===== src/rtl/cpu_bus_master_if.sv =====
// cpu_bus_master_if: request/response and byte-bus signals of cpu_bus_master
// master modport: the engine (takes i_* requests and bus acks, drives o_* responses and bus strobes)
// slave modport:  the environment side (CPU core plus external bus device)
interface cpu_bus_master_if #(
  parameter int ADDR_W    = 32,
  parameter int BEAT_W    = 8,
  parameter int MAX_BEATS = 4
);
  localparam int DATA_W = BEAT_W * MAX_BEATS;
  localparam int CNT_W  = $clog2(MAX_BEATS + 1);
  logic              i_req_valid;
  logic              o_req_ready;
  logic              i_req_we;
  logic              i_req_dec;
  logic [ADDR_W-1:0] i_req_addr;
  logic [CNT_W-1:0]  i_req_beats;
  logic [DATA_W-1:0] i_req_wdata;
  logic              o_rsp_valid;
  logic [DATA_W-1:0] o_rsp_rdata;
  logic              o_rsp_err;
  logic              o_bus_clk;
  logic              o_bus_we;
  logic [ADDR_W-1:0] o_bus_addr;
  logic [BEAT_W-1:0] o_bus_data;
  logic [BEAT_W-1:0] i_bus_data;
  logic              i_bus_data_ready;
  modport master (
    input  i_req_valid, i_req_we, i_req_dec, i_req_addr, i_req_beats, i_req_wdata,
    input  i_bus_data, i_bus_data_ready,
    output o_req_ready, o_rsp_valid, o_rsp_rdata, o_rsp_err,
    output o_bus_clk, o_bus_we, o_bus_addr, o_bus_data
  );
  modport slave (
    output i_req_valid, i_req_we, i_req_dec, i_req_addr, i_req_beats, i_req_wdata,
    output i_bus_data, i_bus_data_ready,
    input  o_req_ready, o_rsp_valid, o_rsp_rdata, o_rsp_err,
    input  o_bus_clk, o_bus_we, o_bus_addr, o_bus_data
  );
endinterface


===== src/rtl/cpu_bus_master.sv =====
// cpu_bus_master: multi-beat request engine driving a four-phase o_bus_clk/i_bus_data_ready byte bus
// Ports: i_clk clock; i_rst synchronous active-high reset; bus (cpu_bus_master_if.master):
//   request  i_req_valid, o_req_ready, i_req_we, i_req_dec, i_req_addr, i_req_beats, i_req_wdata
//   response o_rsp_valid, o_rsp_rdata, o_rsp_err
//   bus      o_bus_clk, o_bus_we, o_bus_addr, o_bus_data, i_bus_data, i_bus_data_ready
module cpu_bus_master #(
  parameter int ADDR_W    = 32,
  parameter int BEAT_W    = 8,
  parameter int MAX_BEATS = 4,
  parameter int TIMEOUT   = 255
) (
  input logic              i_clk,
  input logic              i_rst,
  cpu_bus_master_if.master bus
);
  localparam int DATA_W = BEAT_W * MAX_BEATS;
  localparam int CNT_W  = $clog2(MAX_BEATS + 1);
  localparam int TMO_W  = TIMEOUT > 0 ? $clog2(TIMEOUT + 1) : 1;
  typedef enum logic [1:0] {IDLE, STROBE, RELEASE, DONE} state_t;
  state_t            r_state;
  logic              r_req_ready, r_rsp_valid, r_rsp_err, r_bus_clk, r_bus_we, r_dec;
  logic [CNT_W-1:0]  r_beats, r_k;
  logic [TMO_W-1:0]  r_tmo;
  logic [DATA_W-1:0] r_wdata, r_rdata;
  logic [ADDR_W-1:0] r_bus_addr;
  logic [BEAT_W-1:0] r_bus_data;
  logic [CNT_W-1:0]  w_beats, w_lane0, w_lane, w_lane_nxt;
  logic              w_last, w_tmo_hit;
  // Descending transfers walk the lanes from the top so a push lands little-endian in memory.
  always_comb begin
    w_beats    = bus.i_req_beats == '0 ? CNT_W'(1) :
                 bus.i_req_beats > CNT_W'(MAX_BEATS) ? CNT_W'(MAX_BEATS) : bus.i_req_beats;
    w_lane0    = bus.i_req_dec ? w_beats - CNT_W'(1) : '0;
    w_lane     = r_dec ? r_beats - CNT_W'(1) - r_k : r_k;
    w_lane_nxt = r_dec ? r_beats - CNT_W'(2) - r_k : r_k + CNT_W'(1);
    w_last     = r_k + CNT_W'(1) >= r_beats;
    w_tmo_hit  = TIMEOUT > 0 && r_tmo == TMO_W'(TIMEOUT - 1);
  end
  always_ff @(posedge i_clk) begin
    if (i_rst) begin
      r_state     <= IDLE;
      r_req_ready <= 1'b1;
      r_rsp_valid <= 1'b0;
      r_rsp_err   <= 1'b0;
      r_bus_clk   <= 1'b0;
      r_bus_we    <= 1'b0;
      r_dec       <= 1'b0;
      r_beats     <= '0;
      r_k         <= '0;
      r_tmo       <= '0;
      r_wdata     <= '0;
      r_rdata     <= '0;
      r_bus_addr  <= '0;
      r_bus_data  <= '0;
    end else begin
      case (r_state)
        IDLE: begin
          r_rsp_valid <= 1'b0;
          if (r_req_ready && bus.i_req_valid) begin
            r_state     <= STROBE;
            r_req_ready <= 1'b0;
            r_rsp_err   <= 1'b0;
            r_bus_clk   <= 1'b1;
            r_bus_we    <= bus.i_req_we;
            r_dec       <= bus.i_req_dec;
            r_beats     <= w_beats;
            r_k         <= '0;
            r_tmo       <= '0;
            r_wdata     <= bus.i_req_wdata;
            r_rdata     <= '0;
            r_bus_addr  <= bus.i_req_addr;
            r_bus_data  <= BEAT_W'(bus.i_req_wdata >> (32'(w_lane0) * BEAT_W));
          end else
            r_req_ready <= 1'b1;
        end
        STROBE: begin
          if (bus.i_bus_data_ready) begin
            if (!r_bus_we)
              r_rdata <= r_rdata | (DATA_W'(bus.i_bus_data) << (32'(w_lane) * BEAT_W));
            r_bus_clk <= 1'b0;
            r_tmo     <= '0;
            r_state   <= RELEASE;
          end else if (w_tmo_hit) begin
            r_bus_clk <= 1'b0;
            r_rsp_err <= 1'b1;
            r_tmo     <= '0;
            r_state   <= DONE;
          end else
            r_tmo <= r_tmo + TMO_W'(1);
        end
        RELEASE: begin
          if (!bus.i_bus_data_ready) begin
            r_tmo <= '0;
            if (w_last)
              r_state <= DONE;
            else begin
              r_k        <= r_k + CNT_W'(1);
              r_bus_addr <= r_dec ? r_bus_addr - ADDR_W'(1) : r_bus_addr + ADDR_W'(1);
              r_bus_data <= BEAT_W'(r_wdata >> (32'(w_lane_nxt) * BEAT_W));
              r_bus_clk  <= 1'b1;
              r_state    <= STROBE;
            end
          end else if (w_tmo_hit) begin
            r_rsp_err <= 1'b1;
            r_tmo     <= '0;
            r_state   <= DONE;
          end else
            r_tmo <= r_tmo + TMO_W'(1);
        end
        DONE: begin
          r_rsp_valid <= 1'b1;
          r_state     <= IDLE;
        end
        default: r_state <= IDLE;
      endcase
    end
  end
  assign bus.o_req_ready = r_req_ready;
  assign bus.o_rsp_valid = r_rsp_valid;
  assign bus.o_rsp_rdata = r_rdata;
  assign bus.o_rsp_err   = r_rsp_err;
  assign bus.o_bus_clk   = r_bus_clk;
  assign bus.o_bus_we    = r_bus_we;
  assign bus.o_bus_addr  = r_bus_addr;
  assign bus.o_bus_data  = r_bus_data;
endmodule


===== src/flat_wrapper.sv =====
// flat-port wrapper written by rule: the top's interface ports become plain ports
module cpu_bus_master_flat 
#(
  parameter int ADDR_W    = 32,
  parameter int BEAT_W    = 8,
  parameter int MAX_BEATS = 4,
  parameter int TIMEOUT   = 255
)
  (i_clk, i_rst, bus_i_req_valid, bus_i_req_we, bus_i_req_dec, bus_i_req_addr, bus_i_req_beats, bus_i_req_wdata, bus_i_bus_data, bus_i_bus_data_ready, bus_o_req_ready, bus_o_rsp_valid, bus_o_rsp_rdata, bus_o_rsp_err, bus_o_bus_clk, bus_o_bus_we, bus_o_bus_addr, bus_o_bus_data);
  cpu_bus_master_if #(.ADDR_W(ADDR_W), .BEAT_W(BEAT_W), .MAX_BEATS(MAX_BEATS)) bus_i ();
  input logic i_clk;
  input logic i_rst;
  input wire logic [$bits(bus_i.i_req_valid)-1:0] bus_i_req_valid;
  input wire logic [$bits(bus_i.i_req_we)-1:0] bus_i_req_we;
  input wire logic [$bits(bus_i.i_req_dec)-1:0] bus_i_req_dec;
  input wire logic [$bits(bus_i.i_req_addr)-1:0] bus_i_req_addr;
  input wire logic [$bits(bus_i.i_req_beats)-1:0] bus_i_req_beats;
  input wire logic [$bits(bus_i.i_req_wdata)-1:0] bus_i_req_wdata;
  input wire logic [$bits(bus_i.i_bus_data)-1:0] bus_i_bus_data;
  input wire logic [$bits(bus_i.i_bus_data_ready)-1:0] bus_i_bus_data_ready;
  output wire logic [$bits(bus_i.o_req_ready)-1:0] bus_o_req_ready;
  output wire logic [$bits(bus_i.o_rsp_valid)-1:0] bus_o_rsp_valid;
  output wire logic [$bits(bus_i.o_rsp_rdata)-1:0] bus_o_rsp_rdata;
  output wire logic [$bits(bus_i.o_rsp_err)-1:0] bus_o_rsp_err;
  output wire logic [$bits(bus_i.o_bus_clk)-1:0] bus_o_bus_clk;
  output wire logic [$bits(bus_i.o_bus_we)-1:0] bus_o_bus_we;
  output wire logic [$bits(bus_i.o_bus_addr)-1:0] bus_o_bus_addr;
  output wire logic [$bits(bus_i.o_bus_data)-1:0] bus_o_bus_data;
  assign bus_i.i_req_valid = bus_i_req_valid;
  assign bus_i.i_req_we = bus_i_req_we;
  assign bus_i.i_req_dec = bus_i_req_dec;
  assign bus_i.i_req_addr = bus_i_req_addr;
  assign bus_i.i_req_beats = bus_i_req_beats;
  assign bus_i.i_req_wdata = bus_i_req_wdata;
  assign bus_i.i_bus_data = bus_i_bus_data;
  assign bus_i.i_bus_data_ready = bus_i_bus_data_ready;
  assign bus_o_req_ready = bus_i.o_req_ready;
  assign bus_o_rsp_valid = bus_i.o_rsp_valid;
  assign bus_o_rsp_rdata = bus_i.o_rsp_rdata;
  assign bus_o_rsp_err = bus_i.o_rsp_err;
  assign bus_o_bus_clk = bus_i.o_bus_clk;
  assign bus_o_bus_we = bus_i.o_bus_we;
  assign bus_o_bus_addr = bus_i.o_bus_addr;
  assign bus_o_bus_data = bus_i.o_bus_data;
  cpu_bus_master #(.ADDR_W(ADDR_W), .BEAT_W(BEAT_W), .MAX_BEATS(MAX_BEATS), .TIMEOUT(TIMEOUT)) u_core (.i_clk(i_clk), .i_rst(i_rst), .bus(bus_i));
endmodule

===== config.mk =====
export PLATFORM = asap7
export DESIGN_NAME = cpu_bus_master_flat
export DESIGN_NICKNAME = d
export VERILOG_FILES = /design/src/rtl/cpu_bus_master_if.sv /design/src/rtl/cpu_bus_master.sv /design/src/flat_wrapper.sv
export SDC_FILE = /design/constraint.sdc
export NUM_CORES = 1
export LEC_CHECK = 0
export ABC_CLOCK_PERIOD_IN_PS = 510
export BUFFER_PORTS_ARGS = -buffer_cell BUFx2_ASAP7_75t_R
export CORE_ASPECT_RATIO = 1.2
export CORE_MARGIN = 0.75
export CORE_UTILIZATION = 58
export CORNER = TC
export DETAILED_ROUTE_END_ITERATION = 8
export PLACE_DENSITY = 0.83
export SYNTH_ARGS = -nofsm -noshare
export SYNTH_HDL_FRONTEND = slang
export SYNTH_SLANG_ARGS = --single-unit

===== constraint.sdc =====
# times in ps, capacitances in fF
create_clock -name i_clk -period 510 [get_ports i_clk]
set_clock_uncertainty 5 [all_clocks]
set_input_delay 51 -clock i_clk [delete_from_list [all_inputs] [get_ports i_clk]]
set_output_delay 51 -clock i_clk [all_outputs]
set_load 5 [all_outputs]

### Word-level counts from Yosys, hierarchy flattened

Index checks and enable logic that the tools add are counted.

| word-level totals | value |
|---|---|
| flip-flop bits (word level) | 126 |
| latch bits | 0 |
| bits in writable memories | 0 |
| memory bits (read-only) | 0 |
| output and inout bits | 77 |
| logic and storage cells | 100 |
| memories | 0 |

| cells by class | value |
|---|---|
| add/subtract/negate cells | 9 |
| multiply operators | 0 |
| divide/modulo/power cells | 0 |
| $lt $le $gt $ge | 2 |
| eq/ne operators | 12 |
| shift operators | 3 |
| multiplexer cells | 46 |
| bitwise logic cells | 1 |
| reduce and logical (&&, ||, !) cells | 13 |

Operators with widths:

| operator | count |
|---|---|
| $mux 32 | 7 |
| $pmux 32 s2 | 2 |
| $shr 32x6->8 | 2 |
| $mux 8 | 7 |
| $add 32x1->32 const B | 1 |
| $or 32x32->32 | 1 |
| $shl 8x6->32 | 1 |
| $sub 32x1->32 const B | 1 |
| $mux 3 | 8 |
| $pmux 8 s3 | 1 |
| $pmux 8 s2 | 1 |
| $ne 2x2->1 const B | 6 |
| $reduce_and 4->1 | 3 |
| $mux 1 | 10 |
| $mux 2 | 5 |
| $add 8x1->8 const B | 1 |
| $eq 8x8->1 const B | 1 |
| $pmux 2 s4 | 1 |
| $pmux 1 s3 | 2 |
| $pmux 3 s2 | 1 |
| $reduce_bool 2->1 | 3 |
| $sub 3x1->3 const B | 2 |
| $sub 3x3->3 | 2 |
| $reduce_and 5->1 | 1 |
| other kinds (14) | 16 |

### Logic depth before layout (Yosys ltp)

Gate-level depths: netlist (run 1).

| depth | value |
|---|---|
| depth in word-level cells | 8 |
| mapped depth | 11 |
| depth with buffers taken out | 9 |

### Worst setup path after synthesis (run 1)

Ideal clock, no wire load.

| timing | value |
|---|---|
| path kind | reg-to-reg |
| start | register u_core.r_dec |
| end | register u_core.r_bus_addr[14], in the netlist u_core.bus.o_bus_addr[14] |
| library setup time | 20.4 ps |
| arrival | 399.4 ps |
| required time | 484.6 ps |
| slack | 85.2 ps |
| stages on the path, launching flop included | 12 |
| period minus slack after synthesis | 424.8 ps |
| cell sequence | DFFHQNx1 -> INVx2 -> BUFx2 -> BUFx3 -> FAx1 -> OR4x1 -> AO21x1 -> AO222x2 -> NAND2x1 -> XNOR2x2 -> NAND2x1 -> AO32x1 |

| between the ends | value |
|---|---|
| word-level cells in the longest chain between the ends | 4 |

RTL lines:

| item | line | text |
|---|---|---|
| from (decl) | cpu_bus_master.sv:21 | `logic r_req_ready, r_rsp_valid, r_rsp_err, r_bus_clk, r_bus_we, r_dec;` |
| from (signal assigned) | cpu_bus_master.sv:65 | `r_dec <= bus.i_req_dec;` |
| $mux 32 | cpu_bus_master.sv:98 | `r_bus_addr <= r_dec ? r_bus_addr - ADDR_W'(1) : r_bus_addr + ADDR_W'(1);` |
| $mux 32 | cpu_bus_master.sv:94 | `if (w_last)` |
| $mux 32 | cpu_bus_master.sv:92 | `if (!bus.i_bus_data_ready) begin` |
| $pmux 32 s2 | cpu_bus_master.sv:56 | `case (r_state)` |
| to (signal assigned) | cpu_bus_master.sv:71 | `r_bus_addr <= bus.i_req_addr;` |
| to (signal assigned) | cpu_bus_master.sv:98 |  |
| to (decl) | cpu_bus_master.sv:25 | `logic [ADDR_W-1:0] r_bus_addr;` |

Every way passes these cells. The select of a mux whose other input is x is not followed.
A chain may end at the register's enable or synchronous reset.

### Worst setup path in the final report (run 1)

Ends and elaborated chain as after synthesis.

==> flow_summary.ini, run 1 <==
[timing]
rsz0062_at_grt = false
finalSetupTns_ps = 0
finalCriticalPeriod_ps = 418.0
max_freq_mhz = 2393
fin_crit_sh = 0.8195
slew_headroom = 0.3256
tightest_slew_ps = 215.8
finalSetupViolCount = 0
setup_slack_ps = 92.03
final_max_slew_viol_count = 0
final-hold-violation-count = 0

[global_routing]
grt_pass1_vias = 9694
gr-total-overflow = 0
grt_usage = 0.1336
grt_pass1_wl_um = 4701
grt_start_max_net_pins = 86

[setup_path]
slowest_delay_ps = 65
cp.required_ps = 573
cp-startpoint = u_core.r_dec
endpoint_kind = flop
cp-start-kind = flop
crit_top_cell = NAND2x1
worstSetupPathType = reg -> reg
worstReg2RegStart = u_core.r_dec
crit_fanout = 24
cp_data_arrival_time_ps = 481
worstPathCellList = INVx2 > FAx1 > OR4x1 > AO21x1 > AO222x2 > NAND2x1 > XNOR2x2 > NAND2x1 > AO32x1
slowest_stage = DFFHQNx2

[pwr]
p_per_area_mw_per_mm2 = 7839
pwr-share-comb = 0.360
switching_share = 0.3436
ir_drop_uv = 2855
seqPwrFrac = 0.335
p_int_mw = 0.7534
leakagePower_nw = 128.9
p_sw_mw = 0.3945
pwr-share-clk = 0.305

[synthesis]
synth.avg_cell_area_um2 = 0.1217
yosysWarningCount = 1
synth-seq-area-share = 0.2864
ys.flop_type = DFFHQNx1
ys_seq_elements = 126
syn-num-nets = 1137
synth.distinct_cells = 43
synthesis.area_um2 = 128.3
netlist_instances = 1054
ys_async_sr_fraction = 0

[layout]
drive_above_1_share = 0.4331
regArea_um2 = 36.76
fin_util = 0.6670
nets = 1273
final_area_um2 = 146.5
fillers = 1171
syn2layout_area_growth_pct = 14.17
multi_input_area_um2 = 80.13
antenna_cells = 0
stdcell_count = 1323

[route]
wl_per_cell_um = 2.270
drt_wl_total_um = 3003
viasPerCell = 8.082
route.detailed.drc = 0
wl_m2_um = 1020
routed-wl-m4_um = 315
vias = 10690
drt_iter0_markers = 348
antenna_left = 0
first_pass_iters = 4
m3_length_um = 1572

[place]
buffer_ports.inserted = 157
placed_cell_area_um2 = 138.0
dp_cells = 1257
hpwlAfterDp_um = 2157
place_ws_ps = 94.69
place_congestion = 0.6201

[die]
die-area_um2 = 268.2
coreArea_um2 = 219.6
initial_utilization = 0.5842
die_w_um = 15.08
io_pins = 158
die_y_um = 17.79
rows = 60

[job]
maxCapViolCount = 0

[clocking]
ctsLongestPathBuffers = 2
clk_latency_ps = 85
postCtsSetupBuffers = 0
cts_tree = done
path_clk_slew_ps = 15
numCtsBuffers = 17
clockRootBuffer = BUFx4
htree_levels = 4
cts.sinks = 126

[outcome]
status = complete, no violations

[min_path]
worstHoldStart = bus_i_req_addr[19]
hold_class = in -> reg
## cells in the mapped netlist (all sizes together), types with 11 or more instances
cell	instances	share of area
AND2	32	0.022
AND3	52	0.035
AND4	24	0.019
AO21	71	0.049
AO22	11	0.011
AO221	17	0.019
AO32	12	0.011
AOI21	23	0.021
BUF	89	0.053
DFFHQN	126	0.29
INV	103	0.036
NAND2	93	0.064
NOR2	33	0.023
OA21	78	0.062
OA211	79	0.072
OAI21	15	0.014
OR2	14	0.0095
OR3	38	0.026
OR4	18	0.014
OR5	26	0.024
XNOR2	39	0.049
XOR2	16	0.020
## worst paths after layout
kind                                                   end  slack [ps]  cells after the start
worst min register to register  u_core.bus.o_rsp_rdata[24]          48                      1
worst max register to register   u_core.bus.o_bus_addr[14]          92                      9
worst max-delay path             u_core.bus.o_bus_addr[14]          92                      9
worst min-delay path             u_core.bus.o_bus_addr[19]           6                      4
## cell type report
type                    count  area share
multi-input cells         736      0.5471
flip-flops and latches    126      0.2510
repair buffers            206      0.1056
clock buffers              25     0.03494
inverters                 103     0.03126
well taps                 120     0.02389
clock inverters             7    0.006172
## through the flow
| step | total power [mW] | hold WS [ps] |
|---|---|---|
| final | 1.148 | 6.207 |
| after global routing | 1.177 | 2.344 |
| after CTS | 1.146 | 1.164 |
| after detailed placement | 0.7980 | 48.64 |
| after global placement | 0.7949 | 48.36 |
| after floorplan | 0.7428 | 46.93 |
## layer usage
| metal | track usage | up-vias | share of wire |
|---|---|---|---|
| M1 | - | 4053 | - |
| M2 | 0.2852 | 5760 | 0.34 |
| M3 | 0.2911 | 754 | 0.52 |
| M4 | 0.03632 | 126 | 0.10 |
| M5 | 0.03478 | 0 | 0.031 |
| M6 | 0 | 0 | 0 |
| M7 | 0 | - | 0 |
## sequential cells by signal, indices dropped and copies added, names as in the netlist
signal,cells
u_core.r_k,3
u_core.bus.o_rsp_err,1
u_core.r_wdata,32
u_core.bus.o_bus_data,8
u_core.r_beats,3
u_core.r_state,2
u_core.bus.o_bus_clk,1
u_core.r_tmo,8
u_core.bus.o_req_ready,1
u_core.bus.o_rsp_valid,1
u_core.bus.o_bus_we,1
u_core.bus.o_rsp_rdata,32
u_core.bus.o_bus_addr,32
u_core.r_dec,1
## worst max-delay path, delay by kind of cell (launching register included)
kind / cells / cell delay (ps)
AOI/OAI and AO/OA: 3 / 108
xor gates and xnor gates: 1 / 40
adders and majority gates: 1 / 56
buffers and inverters: 1 / 47
DFF: 1 / 65
and+or+nand+nor: 3 / 79
## cells by family (layout without fill, tap and decap cells)
family                   count (synthesis)  count (layout)  share of synthesized area
flip-flops                             126             126                     0.2864
AO/OA/AOI/OAI                          338             338                     0.3036
adder cells (fa/ha/maj)                  3               3                   0.004206
buffers and inverters                  192             341                    0.08888
XOR/XNOR                                55              55                    0.06899
AND/OR/NAND/NOR                        340             340                     0.2479
## power groups by stage
stage	combinational, mW	sequential [mW]	clock [mW]
floorplan	0.375	0.368	0
global placement	0.402	0.393	0
detailed placement	0.405	0.393	0
CTS	0.411	0.384	0.351
global route	0.429	0.386	0.361
finish	0.413	0.385	0.350
## placed cells by master (no fill, tap or decap), types with 3 or more instances in the layout
master    count
AND2x2       31
AND3x1       52
AND4x1       24
AND5x1        4
AO21x1       70
AO221x1      17
AO222x2       3
AO22x1       11
AO32x1       12
AOI211x1      5
AOI21x1      23
AOI221x1      9
BUFx10       18
BUFx2       191
BUFx3        11
BUFx4f        4
BUFx6f        4
DFFHQNx1    125
INVx1        98
INVx2         5
NAND2x1      92
NAND3x1       6
NOR2x1       33
OA211x2      79
OA21x2       78
OA22x2        9
OAI21x1      15
OR2x2        14
OR3x1        37
OR4x1        18
OR5x1        26
XNOR2x2      37
XOR2x2       16
## what timing repair did
action / 4_1_cts / 5_1_grt
hold endpoints to repair: 33 / 1
hold buffers: 33 / 1
gates resized for setup: 0 / 0
(Power assumes the default switching activity.)
==> run 2: changes to the inputs <==
ABC_CLOCK_PERIOD_IN_PS = 414   (was 510)
clock period = 414 ps   (was 510 ps; I/O delays follow)
==> flow_summary.ini, run 2 (synthesis gave the netlist of run 1 again) <==
[die]
die_y_um = 17.79
die_w_um = 15.08
initial_utilization = 0.5842
io_pins = 158
rows = 60
coreArea_um2 = 219.6
die-area_um2 = 268.2

[setup_path]
crit_fanout = 85
cp_data_arrival_time_ps = 453
endpoint_kind = flop
worstSetupPathType = reg -> reg
cp-start-kind = flop
cp.required_ps = 486

[timing]
fin_crit_sh = 0.9193
setup_slack_ps = 33.42
slew_headroom = 0.6122
finalCriticalPeriod_ps = 380.6
final_max_slew_viol_count = 0
rsz0062_at_grt = false
max_freq_mhz = 2628
final-hold-violation-count = 0
finalSetupViolCount = 0
finalSetupTns_ps = 0
tightest_slew_ps = 124.1

[place]
buffer_ports.inserted = 157
place_ws_ps = 39.78
place_congestion = 0.6113
hpwlAfterDp_um = 2144

[route]
drt_iter0_markers = 369
m3_length_um = 1623
routed-wl-m4_um = 337
vias = 10920
route.detailed.drc = 0
wl_per_cell_um = 2.248
antenna_left = 0
first_pass_iters = 6
wl_m2_um = 1048
viasPerCell = 7.897
drt_wl_total_um = 3109

[pwr]
pwr-share-comb = 0.364
power_mw = 1.444
p_sw_mw = 0.5267
switching_share = 0.3647
p_int_mw = 0.9173
pwr-share-clk = 0.310
ir_drop_uv = 3553
leakagePower_nw = 134.6
seqPwrFrac = 0.326
p_per_area_mw_per_mm2 = 9475

[layout]
antenna_cells = 0
syn2layout_area_growth_pct = 18.82
final_common_cell = BUFx2
drive_above_1_share = 0.4600
final_cell_mix = 240 x BUFx2, 125 x DFFHQNx1, 98 x INVx1, 92 x NAND2x1, 79 x OA211x2
nets = 1333
fin_util = 0.6942
fillers = 1103

[global_routing]
gr-total-overflow = 0
grt_start_max_net_pins = 86
grt_usage = 0.1377
grt_pass1_wl_um = 4857
grt_pass1_vias = 10140

[clocking]
cts.sinks = 126
cts_tree = done
clockRootBuffer = BUFx4
cts_resized = 0
clk_latency_ps = 87
numCtsBuffers = 17
ctsLongestPathBuffers = 2
htree_levels = 4
path_clk_slew_ps = 17

[outcome]
status = complete, no violations

[job]
maxCapViolCount = 0

[min_path]
hold_class = in -> reg
[run 2: changes by cell type in the layout (fill, tap and decap cells not counted)]
cell	previous run	this run
BUFx2	191	240
INVx6	2	3
CKINVDCx8	0	2
CKINVDCx6p67	0	3
CKINVDCx10	0	1
BUFx3	11	22
BUFx6f	4	3
BUFx4f	4	0
BUFx10	18	17
INVx5	2	0
INVx3	2	0
INVx8	0	3
[run 2: power groups by stage]
| stage | combinational [mW] | clock (mW) | sequential, mW |
|---|---|---|---|
| after floorplan | 0.463 | 0 | 0.453 |
| after global placement | 0.502 | 0 | 0.482 |
| after detailed placement | 0.506 | 0 | 0.482 |
| after CTS | 0.520 | 0.448 | 0.471 |
| after global routing | 0.544 | 0.460 | 0.474 |
| final | 0.525 | 0.447 | 0.471 |
[run 2: timing repair]
item                      in CTS  in global routing
hold buffers                  77                  6
hold endpoints to repair      72                  6
setup buffers                  0                  0
[run 2: path summary, 6_finish.rpt]
check	from	slack [ps]	endpoint	cells past startpoint
worst max-delay path	u_core.r_dec	33	u_core.bus.o_bus_data[6]	7
worst min-delay path	bus_i_req_addr[23]	3	u_core.bus.o_bus_addr[23]	3
worst max register to register	u_core.r_dec	33	u_core.bus.o_bus_data[6]	7
worst min register to register	u_core.bus.o_rsp_err	49	u_core.bus.o_rsp_err	1
[run 2: cell type report]
type                            instances  area, um2  share of cell area
Timing Repair Buffer                  266      20.06              0.1316
Clock buffer                           19      4.243             0.02784
Clock inverter                         13      3.149             0.02066
Multi-Input combinational cell        736      80.13              0.5257
Inverter                              103      4.578             0.03004
Tap cell                              120      3.499             0.02296
Sequential cell                       126      36.76              0.2412
[run 2: metrics by stage]
step,instance area [um2],hold WS (ps),instances
floorplan,128.3,44.93,1054
global placement,139.0,48.12,1268
detailed placement,139.0,48.65,1268
CTS,152.0,0.1359,1377
global route,152.4,0.1565,1383
finish,152.4,2.740,1383
[run 2: per-layer routing]
metal	part of all wire	global-route usage	vias up
M5	0.032	0.03614	2
M4	0.11	0.03410	121
M3	0.52	0.2980	823
M1	-	-	4171
M2	0.34	0.2991	5805
M6	0	0	0
M7	0	0	-
[run 2: worst max-delay path, stage by stage, from the launching register on]
cell and delay [ps]:
DFFHQNx2 65, BUFx10 47, OR3x2 70, NAND2x2 63, NAND2x1 15, OA211x2 38
OA211x2 32, AO221x1 31
